$ cat src/rtl/fetch_queue_if.sv
// Fetch unit bus: instruction memory read port, decode-side queue head and control.
// master = fetch unit, slave = memory/decode side.
interface fetch_queue_if #(
  parameter int ADDR_W = 8,
  parameter int DATA_W = 8
);
  logic              en;
  logic              flush;
  logic [ADDR_W-1:0] flush_pc;
  logic [ADDR_W-1:0] mem_addr;
  logic              mem_req;
  logic              mem_ready;
  logic [DATA_W-1:0] mem_data;
  logic [DATA_W-1:0] inst_out;
  logic [ADDR_W-1:0] inst_pc;
  logic              inst_valid;
  logic              inst_ack;

  modport master (
    input  en, flush, flush_pc, mem_ready, mem_data, inst_ack,
    output mem_addr, mem_req, inst_out, inst_pc, inst_valid
  );

  modport slave (
    output en, flush, flush_pc, mem_ready, mem_data, inst_ack,
    input  mem_addr, mem_req, inst_out, inst_pc, inst_valid
  );
endinterface

$ cat src/rtl/fetch_queue.sv
// Prefetching instruction fetch unit: one outstanding memory read, DEPTH-entry tagged FIFO.
// Define FETCH_PIPE_EN to chain back-to-back requests without dropping mem_req.
module fetch_queue #(
  parameter int                ADDR_W   = 8,
  parameter int                DATA_W   = 8,
  parameter int                DEPTH    = 4,
  parameter logic [ADDR_W-1:0] RESET_PC = '0
) (
  input  logic          clk,
  input  logic          rst_n,
  fetch_queue_if.master bus
);
  localparam int CW = $clog2(DEPTH + 1);
  localparam int PW = $clog2(DEPTH);
  localparam logic [CW-1:0] FULL = CW'(DEPTH);

  typedef enum logic [1:0] {IDLE, REQ, DRAIN} state_t;

  state_t                        state;
  logic [ADDR_W-1:0]             fetch_pc;
  logic [ADDR_W-1:0]             mem_addr_q;
  logic                          mem_req_q;
  logic [CW-1:0]                 count;
  logic [PW-1:0]                 wr_ptr, rd_ptr;
  logic [DEPTH-1:0][DATA_W-1:0]  q_data;
  logic [DEPTH-1:0][ADDR_W-1:0]  q_pc;

  logic push, pop, chain;

  assign pop  = (count != '0) && bus.inst_ack && !bus.flush;
  assign push = mem_req_q && bus.mem_ready && (state == REQ) && !bus.flush;

`ifdef FETCH_PIPE_EN
  // Occupancy after this edge's push/pop decides whether another read fits.
  logic [CW:0] occ_nxt;
  assign occ_nxt = {1'b0, count} + (CW+1)'(1) - (CW+1)'(pop);
  assign chain   = bus.en && (occ_nxt < (CW+1)'(DEPTH));
`else
  assign chain   = 1'b0;
`endif

  assign bus.mem_addr   = mem_addr_q;
  assign bus.mem_req    = mem_req_q;
  assign bus.inst_out   = q_data[rd_ptr];
  assign bus.inst_pc    = q_pc[rd_ptr];
  assign bus.inst_valid = (count != '0);

  always_ff @(posedge clk or negedge rst_n) begin
    if (!rst_n) begin
      state      <= IDLE;
      fetch_pc   <= RESET_PC;
      mem_addr_q <= '0;
      mem_req_q  <= 1'b0;
      count      <= '0;
      wr_ptr     <= '0;
      rd_ptr     <= '0;
      q_data     <= '0;
      q_pc       <= '0;
    end else if (bus.flush) begin
      count    <= '0;
      wr_ptr   <= '0;
      rd_ptr   <= '0;
      fetch_pc <= bus.flush_pc;
      // An in-flight read must still finish on the bus; its data is never queued.
      case (state)
        REQ, DRAIN: begin
          if (bus.mem_ready) begin
            mem_req_q <= 1'b0;
            state     <= IDLE;
          end else begin
            state     <= DRAIN;
          end
        end
        default: state <= IDLE;
      endcase
    end else begin
      if (push) begin
        q_data[wr_ptr] <= bus.mem_data;
        q_pc[wr_ptr]   <= mem_addr_q;
        wr_ptr         <= wr_ptr + PW'(1);
      end
      if (pop) rd_ptr <= rd_ptr + PW'(1);
      if (push && !pop)      count <= count + CW'(1);
      else if (!push && pop) count <= count - CW'(1);

      case (state)
        IDLE: begin
          if (bus.en && (count < FULL)) begin
            mem_addr_q <= fetch_pc;
            mem_req_q  <= 1'b1;
            state      <= REQ;
          end
        end
        REQ: begin
          if (bus.mem_ready) begin
            fetch_pc <= fetch_pc + ADDR_W'(1);
            if (chain) begin
              mem_addr_q <= fetch_pc + ADDR_W'(1);
            end else begin
              mem_req_q <= 1'b0;
              state     <= IDLE;
            end
          end
        end
        DRAIN: begin
          if (bus.mem_ready) begin
            mem_req_q <= 1'b0;
            state     <= IDLE;
          end
        end
        default: state <= IDLE;
      endcase
    end
  end
endmodule
$ cat src/flat_wrapper.sv
// flat-port wrapper written by rule: the top's interface ports become plain ports
module fetch_queue_flat 
#(
  parameter int                ADDR_W   = 8,
  parameter int                DATA_W   = 8,
  parameter int                DEPTH    = 4,
  parameter logic [ADDR_W-1:0] RESET_PC = '0
)
  (clk, rst_n, bus_en, bus_flush, bus_flush_pc, bus_mem_ready, bus_mem_data, bus_inst_ack, bus_mem_addr, bus_mem_req, bus_inst_out, bus_inst_pc, bus_inst_valid);
  fetch_queue_if #(.ADDR_W(ADDR_W), .DATA_W(DATA_W)) bus_i ();
  input  logic clk;
  input  logic rst_n;
  input wire logic [$bits(bus_i.en)-1:0] bus_en;
  input wire logic [$bits(bus_i.flush)-1:0] bus_flush;
  input wire logic [$bits(bus_i.flush_pc)-1:0] bus_flush_pc;
  input wire logic [$bits(bus_i.mem_ready)-1:0] bus_mem_ready;
  input wire logic [$bits(bus_i.mem_data)-1:0] bus_mem_data;
  input wire logic [$bits(bus_i.inst_ack)-1:0] bus_inst_ack;
  output wire logic [$bits(bus_i.mem_addr)-1:0] bus_mem_addr;
  output wire logic [$bits(bus_i.mem_req)-1:0] bus_mem_req;
  output wire logic [$bits(bus_i.inst_out)-1:0] bus_inst_out;
  output wire logic [$bits(bus_i.inst_pc)-1:0] bus_inst_pc;
  output wire logic [$bits(bus_i.inst_valid)-1:0] bus_inst_valid;
  assign bus_i.en = bus_en;
  assign bus_i.flush = bus_flush;
  assign bus_i.flush_pc = bus_flush_pc;
  assign bus_i.mem_ready = bus_mem_ready;
  assign bus_i.mem_data = bus_mem_data;
  assign bus_i.inst_ack = bus_inst_ack;
  assign bus_mem_addr = bus_i.mem_addr;
  assign bus_mem_req = bus_i.mem_req;
  assign bus_inst_out = bus_i.inst_out;
  assign bus_inst_pc = bus_i.inst_pc;
  assign bus_inst_valid = bus_i.inst_valid;
  fetch_queue #(.ADDR_W(ADDR_W), .DATA_W(DATA_W), .DEPTH(DEPTH), .RESET_PC(RESET_PC)) u_core (.clk(clk), .rst_n(rst_n), .bus(bus_i));
endmodule
$ cat config.mk
export PLATFORM = ihp-sg13g2
export DESIGN_NAME = fetch_queue_flat
export DESIGN_NICKNAME = d
export VERILOG_FILES = /design/src/rtl/fetch_queue_if.sv /design/src/rtl/fetch_queue.sv /design/src/flat_wrapper.sv
export SDC_FILE = /design/constraint.sdc
export NUM_CORES = 1
export LEC_CHECK = 0
export BUFFER_PORTS_ARGS = -buffer_cell sg13g2_buf_2
export CAP_MARGIN = 20
export CORE_ASPECT_RATIO = 0.7
export CORE_MARGIN = 20
export CORE_UTILIZATION = 30
export CTS_BUF_LIST = sg13g2_buf_16
export DETAILED_ROUTE_END_ITERATION = 8
export GPL_TIMING_DRIVEN = 1
export HOLD_SLACK_MARGIN = 0.06
export SYNTH_ARGS = -nofsm -noshare
export SYNTH_HDL_FRONTEND = slang
export SYNTH_SLANG_ARGS = --single-unit
$ cat constraint.sdc
create_clock -name clk -period 1.3 [get_ports clk]
set_input_delay 0.26 -clock clk [delete_from_list [all_inputs] [get_ports clk]]
set_output_delay 0.26 -clock clk [all_outputs]
set_load 0.02 [all_outputs]
==> impl_results.md, run 1 <==
- Cts bufs inserted: 17
- Worst Tran Pin Value: 0.233 ns
- DP Area: 8130 sq um
- Main synth FF type: dfrbpq_1
- Drt first pass iters: 4
- Final HPWL DP: 9770 um
- Starting Density: 30.7%
- Initial antenna violation count: 0
- Post-Synthesis Cell Area: 7410 sq um
- Worst ir drop on vdd: 0.00633 V
- Cells after Synth: 285
- Width of the die: 228 um
- Worst Path Arrival: 0.99 ns
- F_max: 0.802 GHz
- Commonest cells after routing, fill and taps aside: 90 x dfrbpq_1, 67 x mux2_1, 60 x buf_2
- Vias in the first global route: 2874
- Commonest non-fill, non-tap cell in the layout: dfrbpq_1
- Worst Path Required: 1.04 ns
- First-pass GRT wire length: 19900 um
- Synth Register Bits: 90
- Area leader, netlist: dfrbpq_1
- Share of cells above drive strength 1: 25.3%
- # Post-CTS Setup Buffers: 0
- Worst Hold Class: in2reg
- Area grow syn2layout: 21.1%
- Post-synth net total: 307
- Row count: 34
- Clock Sinks: 90
- Sequential area share after synthesis: 59.5%
- CTS Buffer Depth: 2
- Max Fanout on Critical Path: 6
- Final hold violations: 0
- Largest net degree at the start of global routing: 17
- Unrepaired setup endpoints after global routing: yes
- Startpoint types: flip-flop
- Slew headroom: 90.7%
- Clk slew on worst S/H paths: 0.02 ns
- Synth Area per Inst: 26.0 sq um
- Max-slew violation count: 0
- Count of final setup violators: 0
- Fillers: 1442
- Post-synth top area share: 59.5%
- DR vias: 2485
- CORE AREA: 24100 sq um
- Failing checks: fanout limit
- Tcrit/Tclk final: 95.9%
- Power Density: 915 nW/um^2
- CTS tree: built
- Sw Pwr: 1.51 mW
- Antenna Cells: 0
- Final WL: 12900 um
- Routability cong.: 0.488
- ANT nets after route: 0
- Dpl ws: 0.00923 ns
- Netlist cell types: 28
- Starting DRT DRC Count: 68
- Io pins: 48
- Clk pwr share: 33.5%
- Outcome: complete, but fails checks
- Setup CP Type: reg2out
- Final instance area: 8970 sq um
- Final worst slack: 0.0531 ns
- Non-Filler Instances: 388
- Top cells by area, synth: dfrbpq_1 59%, mux2_1 16%, mux4_1 8.2%, mux2_2 1.9%, xnor2_1 1.6%
- DR vias/cell: 6.40
- GRT Total Usage: 4.61%
- IO buf count: 47
- Setup TNS: 0 ns
- Pins over their fanout limit: 1
- LEAKAGE: 1010 nW
- Max-Cap Viols: 0
- Remaining DRCs: 0
- Register share of total power: 53.9%
- Internal power: 6.70 mW
- CTS Hold Bufs: 0
- Root Buffer: buf_16
- Drt wl/cell: 33.3 um
- Post-Route Utilization: 37.2%
- Worst-Skew Late Latency: 0.22 ns
- H-tree Lvls: 4
- Sw Share: 18.4%
- Die height: 172 um
- Total power: 8.21 mW
- N_taps: 0
- Global route overflow: 0
- Final net count: 406
- Hold_ws: 0.213 ns
- Logic pwr share: 12.6%
- Placed Cells: 365
- Die Footprint: 39100 sq um
- Crit end category: primary output
- Worst Skew: 0.00800 ns
- YS warnings: 1
- Tmin final: 1.25 ns
==> synth_stat cells (7+ instances only) <==
cell and number:
mux2_2 7, nand2_1 14, xnor2_1 8, dfrbpq_1 90
mux2_1 67, buf_1 9, nor4_1 7, nor2_1 8
a21oi_1 7, o21ai_1 9, mux4_1 16
==> path summary, 6_finish.rpt <==
path,start,to,slack (ns),depth (start not counted)
max,u_core.rd_ptr[0],bus_inst_pc[0],0.05,3
min reg2reg,u_core.q_data[16],u_core.q_data[16],0.31,1
max reg2reg,u_core.bus.mem_req,u_core.q_data[31],0.13,6
max in group asynchronous,rst_n,u_core.q_data[11],0.60,3
min,bus_flush_pc[4],u_core.fetch_pc[4],0.21,3
min in group asynchronous,rst_n,u_core.q_data[4],0.30,1
==> metal layers <==
metal   up-vias  global-route usage (%)  routed length [um]
Metal5        -                       0                   0
Metal4        0                       0                  23
Metal3        6                    8.45                6420
Metal2     1149                    10.2                6480
Metal1     1330                       -                   -
==> layout make-up <==
| cell class | instances | area [sq um] | area share (%) |
|---|---|---|---|
| Clock buffer | 17 | 771 | 8.59 |
| Clock inverter | 6 | 32.7 | 0.364 |
| Inverter | 4 | 21.8 | 0.243 |
| Multi-Input combinational cell | 176 | 2850 | 31.7 |
| Sequential cell | 90 | 4410 | 49.1 |
| Timing Repair Buffer | 95 | 891 | 9.93 |
==> flip-flops by register name, summed over array words and instances (netlist names) <==
register	flops
u_core.q_data	32
u_core.q_pc	32
u_core.bus.mem_addr	8
u_core.fetch_pc	8
u_core.count	3
u_core.rd_ptr	2
u_core.state	2
u_core.wr_ptr	2
u_core.bus.mem_req	1
==> cells by family after synthesis <==
logic type	share of synthesized area, %
multiplexers	26.5
flip-flops	59.5
AND/OR/NAND/NOR	6.85
buffers and inverters	2.25
AO/OA/AOI/OAI	2.35
XOR/XNOR	2.55
==> timing repair <==
action | in CTS | in global routing
cloned | 0 | 0
setup endpoints to repair | 4 | 19
pin swaps | 0 | 0
resized for setup | 1 | 5
==> power groups by stage <==
stage / clock (mW) / combinational [mW] / sequential [mW]
global route: 2.88 / 1.12 / 4.46
detailed placement: 0 / 1.06 / 4.46
global placement: 0 / 1.05 / 4.45
finish: 2.75 / 1.04 / 4.43
CTS: 2.78 / 1.07 / 4.43
floorplan: 0 / 0.610 / 4.42
==> critical path: stages (launching register included) <==
cell and delay (ns):
dfrbpq_1 0.23, buf_4 0.17, mux4_1 0.27, buf_2 0.11
(Power assumes the default switching activity.)
==> inputs of run 2 (changes only) <==
ABC_AREA = 1   (was default)
==> run 2 against run 1 <==
Against the previous run: global-route usage rose by 0.72 points; clock-buffer cell count unchanged; the flow still finishes with violations (fanout limit); wire length is 19% higher; critical path depth increased by 1; combinational power increased by 94%; worst setup slack better by 0.026 ns; non-clock buffer count grew 27; area after synthesis is 1.7% higher; largest power group unchanged; cell area is 2.7% higher; clock skew is 0.0036 ns lower; highest routed layer unchanged; sequential cell count stayed put; fmax increased by 2.1%.
==> impl_results.md, run 2 <==
- Fillers: 1520 (+5.4%)
- CTS Buffer Depth: 2 (unchanged)
- H-tree Lvls: 4 (unchanged)
- Dpl ws: 0.0481 ns (+0.0389 ns)
- Synth top cells by count: 119 x nand2_1, 90 x dfrbpq_1, 82 x o21ai_1, 44 x a21oi_1, 39 x inv_1
- Synth Area per Inst: 16.1 sq um (-38%)
- Final hold violations: 0 (unchanged)
- Outcome: complete, but fails checks
- Global route overflow: 0 (unchanged)
- Slowest stage cell, crit path: dfrbpq_1
- Worst ir drop on vdd: 0.0186 V (+190%)
- Final HPWL DP: 11800 um (+21%)
- Largest net degree at the start of global routing: 17 (unchanged)
- Cts bufs inserted: 17 (unchanged)
- CP bufs+invs: 2 (unchanged)
- Remaining DRCs: 0 (unchanged)
- CTS Hold Bufs: 0 (unchanged)
- Top cells by area, synth: dfrbpq_1 58%, nand2_1 11%, o21ai_1 9.9%, a21oi_1 5.3%, a22oi_1 3.0%
- Final WL: 15400 um (+19%)
- Pins over their fanout limit: 1 (unchanged)
- Area leader, netlist: dfrbpq_1
- WL Metal2: 7910 um (+22%)
- Main synth FF type: dfrbpq_1
- Metal3 WL post-DR: 7260 um (+13%)
- Post-Route Utilization: 37.9% (+0.71 points)
- Tmin final: 1.22 ns (-0.0261 ns)
- CP most frequent cell: buf_2
- Final net count: 601 (+48%)
- Clk slew on worst S/H paths: 0.03 ns (about the same)
- Netlist cell types: 24 (-14%)
- Power Density: 1050 nW/um^2 (+15%)
- Delay-heaviest family, CP: buffers and inverters
- LEAKAGE: 998 nW (-1.6%)
- Setup slack, reg-to-reg: 0.11 ns (-0.02 ns)
- Min-delay src: bus_mem_ready
- Max Fanout on Critical Path: 8 (+2)
- CORE AREA: 24300 sq um (+0.77%)
- Worst Path Required: 1.04 ns (about the same)
- Width of the die: 229 um (+0.71%)
- Worst Hold Class: in2reg
- Die height: 173 um (+0.66%)
- DR vias/cell: 6.08 (-5.0%)
- Post-Synthesis Cell Area: 7540 sq um (+1.7%)
- Metal4 WL: 197 um (+760%)
- Startpoint types: flip-flop
- Clock Sinks: 90 (unchanged)
- Drt first pass iters: 4 (unchanged)
- RR Endpoint: u_core.count[2]
- Top flop regs: u_core.q_data: 32 flops, u_core.q_pc: 32 flops
- Slew headroom: 88.2% (-2.5 points)
- Routability cong.: 0.474 (-2.9%)
- Hold_ws: 0.211 ns (-0.00195 ns)
- IO buf count: 47 (unchanged)
- Commonest non-fill, non-tap cell in the layout: nand2_1
- Non-Filler Instances: 583 (+50%)
- Crit Reg-Reg Startpoint: u_core.state[0]
- Tcrit/Tclk final: 93.9% (-2.0 points)
- Vias in the first global route: 3678 (+28%)
- Commonest cells after routing, fill and taps aside: 119 x nand2_1, 89 x dfrbpq_1, 82 x o21ai_1
- ANT nets after route: 0 (unchanged)
- Failing checks: fanout limit
- Die Footprint: 39600 sq um (+1.4%)
- Starting DRT DRC Count: 122 (+79%)
- Area grow syn2layout: 22.2%
- First-pass GRT wire length: 24100 um (+21%)
- F_max: 0.819 GHz (+2.1%)
- Initial antenna violation count: 0 (unchanged)
- Post-synth net total: 489 (+59%)
- FF-to-FF path depth: 8 (+2)
- Critical path cell sequence: buf_2 > a21oi_1 > a22oi_1 > buf_2
- Crit end category: primary output
- YS warnings: 1 (unchanged)
- Worst Path Arrival: 0.96 ns (-0.03 ns)
- Count of final setup violators: 0 (unchanged)
- Setup TNS: 0 ns (unchanged)
- Starting Density: 31.0% (+0.30 points)
- Worst-Skew Late Latency: 0.21 ns (about the same)
- Worst Tran Pin Value: 0.296 ns (+0.0624 ns)
- Row count: 34 (unchanged)
- Cells after Synth: 467 (+64%)
- Sequential area share after synthesis: 58.5% (-1.0 points)
- Max-slew violation count: 0 (unchanged)
- Root Buffer: buf_16
- Share of cells above drive strength 1: 17.7% (-7.6 points)
- Final worst slack: 0.0792 ns (+0.0261 ns)
- WHS Path Cells: 2 (-1)
- Hold Path End: u_core.bus.mem_req
- Placed Cells: 557 (+53%)
- Synth Register Bits: 90 (unchanged)
- Post-synth top area share: 58.5% (-1.0 points)
- CTS tree: built
- N_taps: 0 (unchanged)
- Worst Skew: 0.00436 ns (-0.00364 ns)
- Drt wl/cell: 26.4 um (-21%)
- Antenna Cells: 0 (unchanged)
- Setup CP Type: reg2out
- Most frequent cell after synthesis: nand2_1
- GRT Total Usage: 5.33% (+0.72 points)
- Max-Cap Viols: 0 (unchanged)
- Io pins: 48 (unchanged)
- Crit-path max cell delay: 0.23 ns (-0.04 ns)
- DR vias: 3546 (+43%)
- Unrepaired setup endpoints after global routing: no
==> run 2: changes by cell type after synthesis, moves of 16 or more <==
cell and delta:
mux2_1 -66, a22oi_1 +21, inv_1 +35, nand2_1 +105, a21oi_1 +37, o21ai_1 +73
mux4_1 -16
==> run 2: cells by family after synthesis <==
family / after synthesis / synth area share, %
buffers and inverters: 69 / 6.50
AND/OR/NAND/NOR: 157 / 16.0
multiplexers: 1 / 0.241
AO/OA/AOI/OAI: 148 / 18.4
XOR/XNOR: 2 / 0.385
flip-flops: 90 / 58.5
==> run 2: how the worst max path moves through the flow <==
stage	startpoint	endpoint	slack, ns	depth (start not counted)
after CTS	u_core.rd_ptr[1]	bus_inst_out[4]	-0.008	5
after global placement	bus_mem_ready	u_core.q_pc[20]	0.09	8
after global routing	u_core.rd_ptr[0]	bus_inst_pc[6]	0.007	5
after floorplan	u_core.count[0]	u_core.count[2]	0.17	8
after detailed placement	bus_mem_ready	u_core.q_pc[18]	0.05	8
final	u_core.rd_ptr[1]	bus_inst_pc[6]	0.08	4
==> run 2: worst reg2reg max path: stages, from the launching register on <==
cell and delay, ns:
dfrbpq_1 0.21, nand3_1 0.18, nor3_2 0.11, buf_1 0.14, nand3_1 0.14, a21oi_1 0.12, or2_1 0.09, nand2_1 0.05
nand2_1 0.03
==> run 2: cell type report <==
type	count	area [sq um]	share of cell area (%)
Multi-Input combinational cell	308	2640	28.7
Timing Repair Buffer	122	1130	12.2
Clock inverter	6	32.7	0.354
Sequential cell	90	4410	47.9
Inverter	40	230	2.50
Clock buffer	17	771	8.37
==> run 2: report_power, final <==
part	internal, mW	switching (mW)
logic	0.756	1.26
clock network	1.90	0.846
registers	4.67	0.280
==> run 2: through the flow <==
stage               cell area, sq um  total power, mW
finish                          9210             9.71
global route                    9210             10.1
CTS                             9160             9.75
detailed placement              8320             6.95
global placement                8300             6.89
floorplan                       7540             6.06
==> run 2: repair_timing <==
action	in CTS	in global routing
pin swaps	1	5
gates cloned	0	0
endpoints found under the setup margin	15	17
gates resized for setup	9	11
setup buffers	0	3
==> run 2: per-layer routing <==
layer   share of wire (%)  GRT usage, %
Metal3                 47          9.31
Metal2                 51          12.3
Metal5                  0             0
Metal4                1.3             0
==> inputs of run 3 (changes only) <==
--- a/constraint.sdc
+++ b/constraint.sdc
@@ -3,2 +3,2 @@
 set_output_delay 0.26 -clock clk [all_outputs]
-set_load 0.02 [all_outputs]
+set_load 0.05 [all_outputs]
==> run 3 against run 2 <==
Against the previous run: the flow still finishes with violations (fanout limit); clock skew about the same; fmax is 0.15% lower; worst setup slack worse by 0.0018 ns; hold slack worse by 0.0024 ns; die area unchanged; sequential share of layout area shrank 0.80 points; core utilization rose by 0.69 points; cell count grew 0.51%; critical path type unchanged; largest cell class unchanged; largest power group unchanged.
==> impl_results.md, run 3 (same netlist as run 2, synthesis figures left out) <==
- Share of cells above drive strength 1: 19.5% (+1.8 points)
- Unrepaired setup endpoints after global routing: yes
- Largest net degree at the start of global routing: 17 (unchanged)
- Worst Tran Pin Value: 0.213 ns (-0.0826 ns)
- Drt wl/cell: 26.2 um (-0.75%)
- Die Footprint: 39600 sq um (unchanged)
- Final instance area: 9380 sq um (+1.8%)
- First-pass GRT wire length: 23400 um (-3.2%)
- Dpl ws: 0.0241 ns (-0.0240 ns)
- GRT Total Usage: 5.20% (-0.14 points)
- Starting Density: 31.0% (unchanged)
- Row count: 34 (unchanged)
- Power Density: 1110 nW/um^2 (+5.7%)
- Final WL: 15300 um (-0.24%)
- Startpoint types: flip-flop
- Hold_ws: 0.209 ns (-0.00242 ns)
- Max Fanout on Critical Path: 6 (-2)
- Outcome: complete, but fails checks
- Routability cong.: 0.483 (+2.0%)
- Cts bufs inserted: 17 (unchanged)
- Worst Skew: 0.00433 ns (-0.0000273 ns)
- DR vias: 3565 (+0.54%)
- DR vias/cell: 6.08 (about the same)
- Worst Hold Class: in2reg
- Initial antenna violation count: 0 (unchanged)
- Slew headroom: 91.5% (+3.3 points)
- Antenna Cells: 0 (unchanged)
- Max-slew violation count: 0 (unchanged)
- Commonest cells after routing, fill and taps aside: 118 x nand2_1, 86 x dfrbpq_1, 82 x o21ai_1
- F_max: 0.818 GHz (-0.15%)
- Clk slew on worst S/H paths: 0.03 ns (about the same)
- Top flop regs: u_core.q_data: 32 flops, u_core.q_pc: 32 flops
- ANT nets after route: 0 (unchanged)
- Setup CP Type: reg2out
- Count of final setup violators: 0 (unchanged)
- Setup slack, reg-to-reg: 0.08 ns (-0.03 ns)
- CTS tree: built
- Clock Sinks: 90 (unchanged)
- Min-delay src: bus_mem_ready
- Final hold violations: 0 (unchanged)
- Global route overflow: 0 (unchanged)
- Vias in the first global route: 3619 (-1.6%)
- N_taps: 0 (unchanged)
- Failing checks: fanout limit
- Starting DRT DRC Count: 175 (+43%)
- Tcrit/Tclk final: 94.0% (+0.14 points)
- Area grow syn2layout: 24.4%
- Crit Reg-Reg Startpoint: u_core.state[1]
- Final worst slack: 0.0774 ns (-0.00180 ns)
- Fillers: 1525 (+0.33%)
- Worst Path Required: 1.04 ns (about the same)
- Drt first pass iters: 4 (unchanged)
- Tmin final: 1.22 ns (+0.00180 ns)
- Metal3 WL post-DR: 7350 um (+1.1%)
- CORE AREA: 24300 sq um (unchanged)
- Max-Cap Viols: 0 (unchanged)
- WHS Path Cells: 2 (unchanged)
- Final HPWL DP: 11800 um (-0.52%)
- Post-Route Utilization: 38.6% (+0.69 points)
- Hold Path End: u_core.bus.mem_req
- Worst-Skew Late Latency: 0.21 ns (about the same)
- Metal4 WL: 232 um (+18%)
- Crit end category: primary output
- RR Endpoint: u_core.count[2]
- Die height: 173 um (unchanged)
- Worst ir drop on vdd: 0.0141 V (-24%)
- Commonest non-fill, non-tap cell in the layout: nand2_1
- H-tree Lvls: 4 (unchanged)
- Width of the die: 229 um (unchanged)
- DP Area: 8340 sq um (+0.28%)
- WL Metal2: 7760 um (-1.9%)
- IO buf count: 47 (unchanged)
- Io pins: 48 (unchanged)
- LEAKAGE: 991 nW (-0.68%)
- FF-to-FF path depth: 9 (+1)
- Root Buffer: buf_16
- CTS Buffer Depth: 2 (unchanged)
- Pins over their fanout limit: 1 (unchanged)
- Worst Path Arrival: 0.96 ns (about the same)
- Final net count: 604 (+0.50%)
- Remaining DRCs: 0 (unchanged)
## run 3: changes by cell type in the layout (fill, tap and decap cells not counted), sizes merged
cell  delta
buf      +3
## run 3: routing by layer
metal	global-route usage (%)	share of wire [%]
Metal3	9.10	48
Metal2	12.0	51
Metal5	0	0
Metal4	0	1.5
## run 3: worst max path at each step
stage / start / endpoint / slack [ns] / cells past startpoint
after floorplan: u_core.count[0] / u_core.count[2] / -0.006 / 8
after global placement: bus_mem_ready / u_core.count[2] / 0.05 / 9
after detailed placement: bus_mem_ready / u_core.q_pc[3] / 0.02 / 8
after CTS: u_core.rd_ptr[0] / bus_inst_out[5] / -0.009 / 6
after global routing: u_core.state[1] / u_core.count[2] / -0.03 / 9
final: u_core.rd_ptr[1] / bus_inst_pc[1] / 0.08 / 5
## run 3: metrics by stage
stage | cells | total power, mW | TNS, ns
2_1_floorplan | 467 | 6.52 | -0.00649
3_3_place_gp | 557 | 7.41 | 0
3_5_place_dp | 557 | 7.46 | 0
4_1_cts | 580 | 10.4 | -0.0173
5_1_grt | 586 | 10.9 | -0.0454
6_report | 586 | 10.5 | 0
## run 3: critical path, cell delays in order, from the launching register on
cell and delay [ns]:
dfrbpq_2 0.21, inv_1 0.06, buf_2 0.14, a21oi_1 0.05, a22oi_1 0.12, buf_4 0.17
## run 3: repair_timing
action                                  CTS  global route
hold buffers                              0             0
endpoints found under the setup margin   16            21
resized for setup                        16            21
gates cloned                              0             0
pin swaps                                 2            10
setup buffers                             0             6
## run 3: power by group
part,internal (mW),switching [mW]
combinational,0.986,1.76
sequential,4.67,0.287
clock,1.90,0.857
## run 3: cell type report
class                   instances  area, sq um  area share (%)
clock buffers                  17          771            8.22
inverters                      40          225            2.40
multi-input cells             308         2650            28.3
clock inverters                 6         32.7           0.348
flip-flops and latches         90         4420            47.1
repair buffers                125         1290            13.7
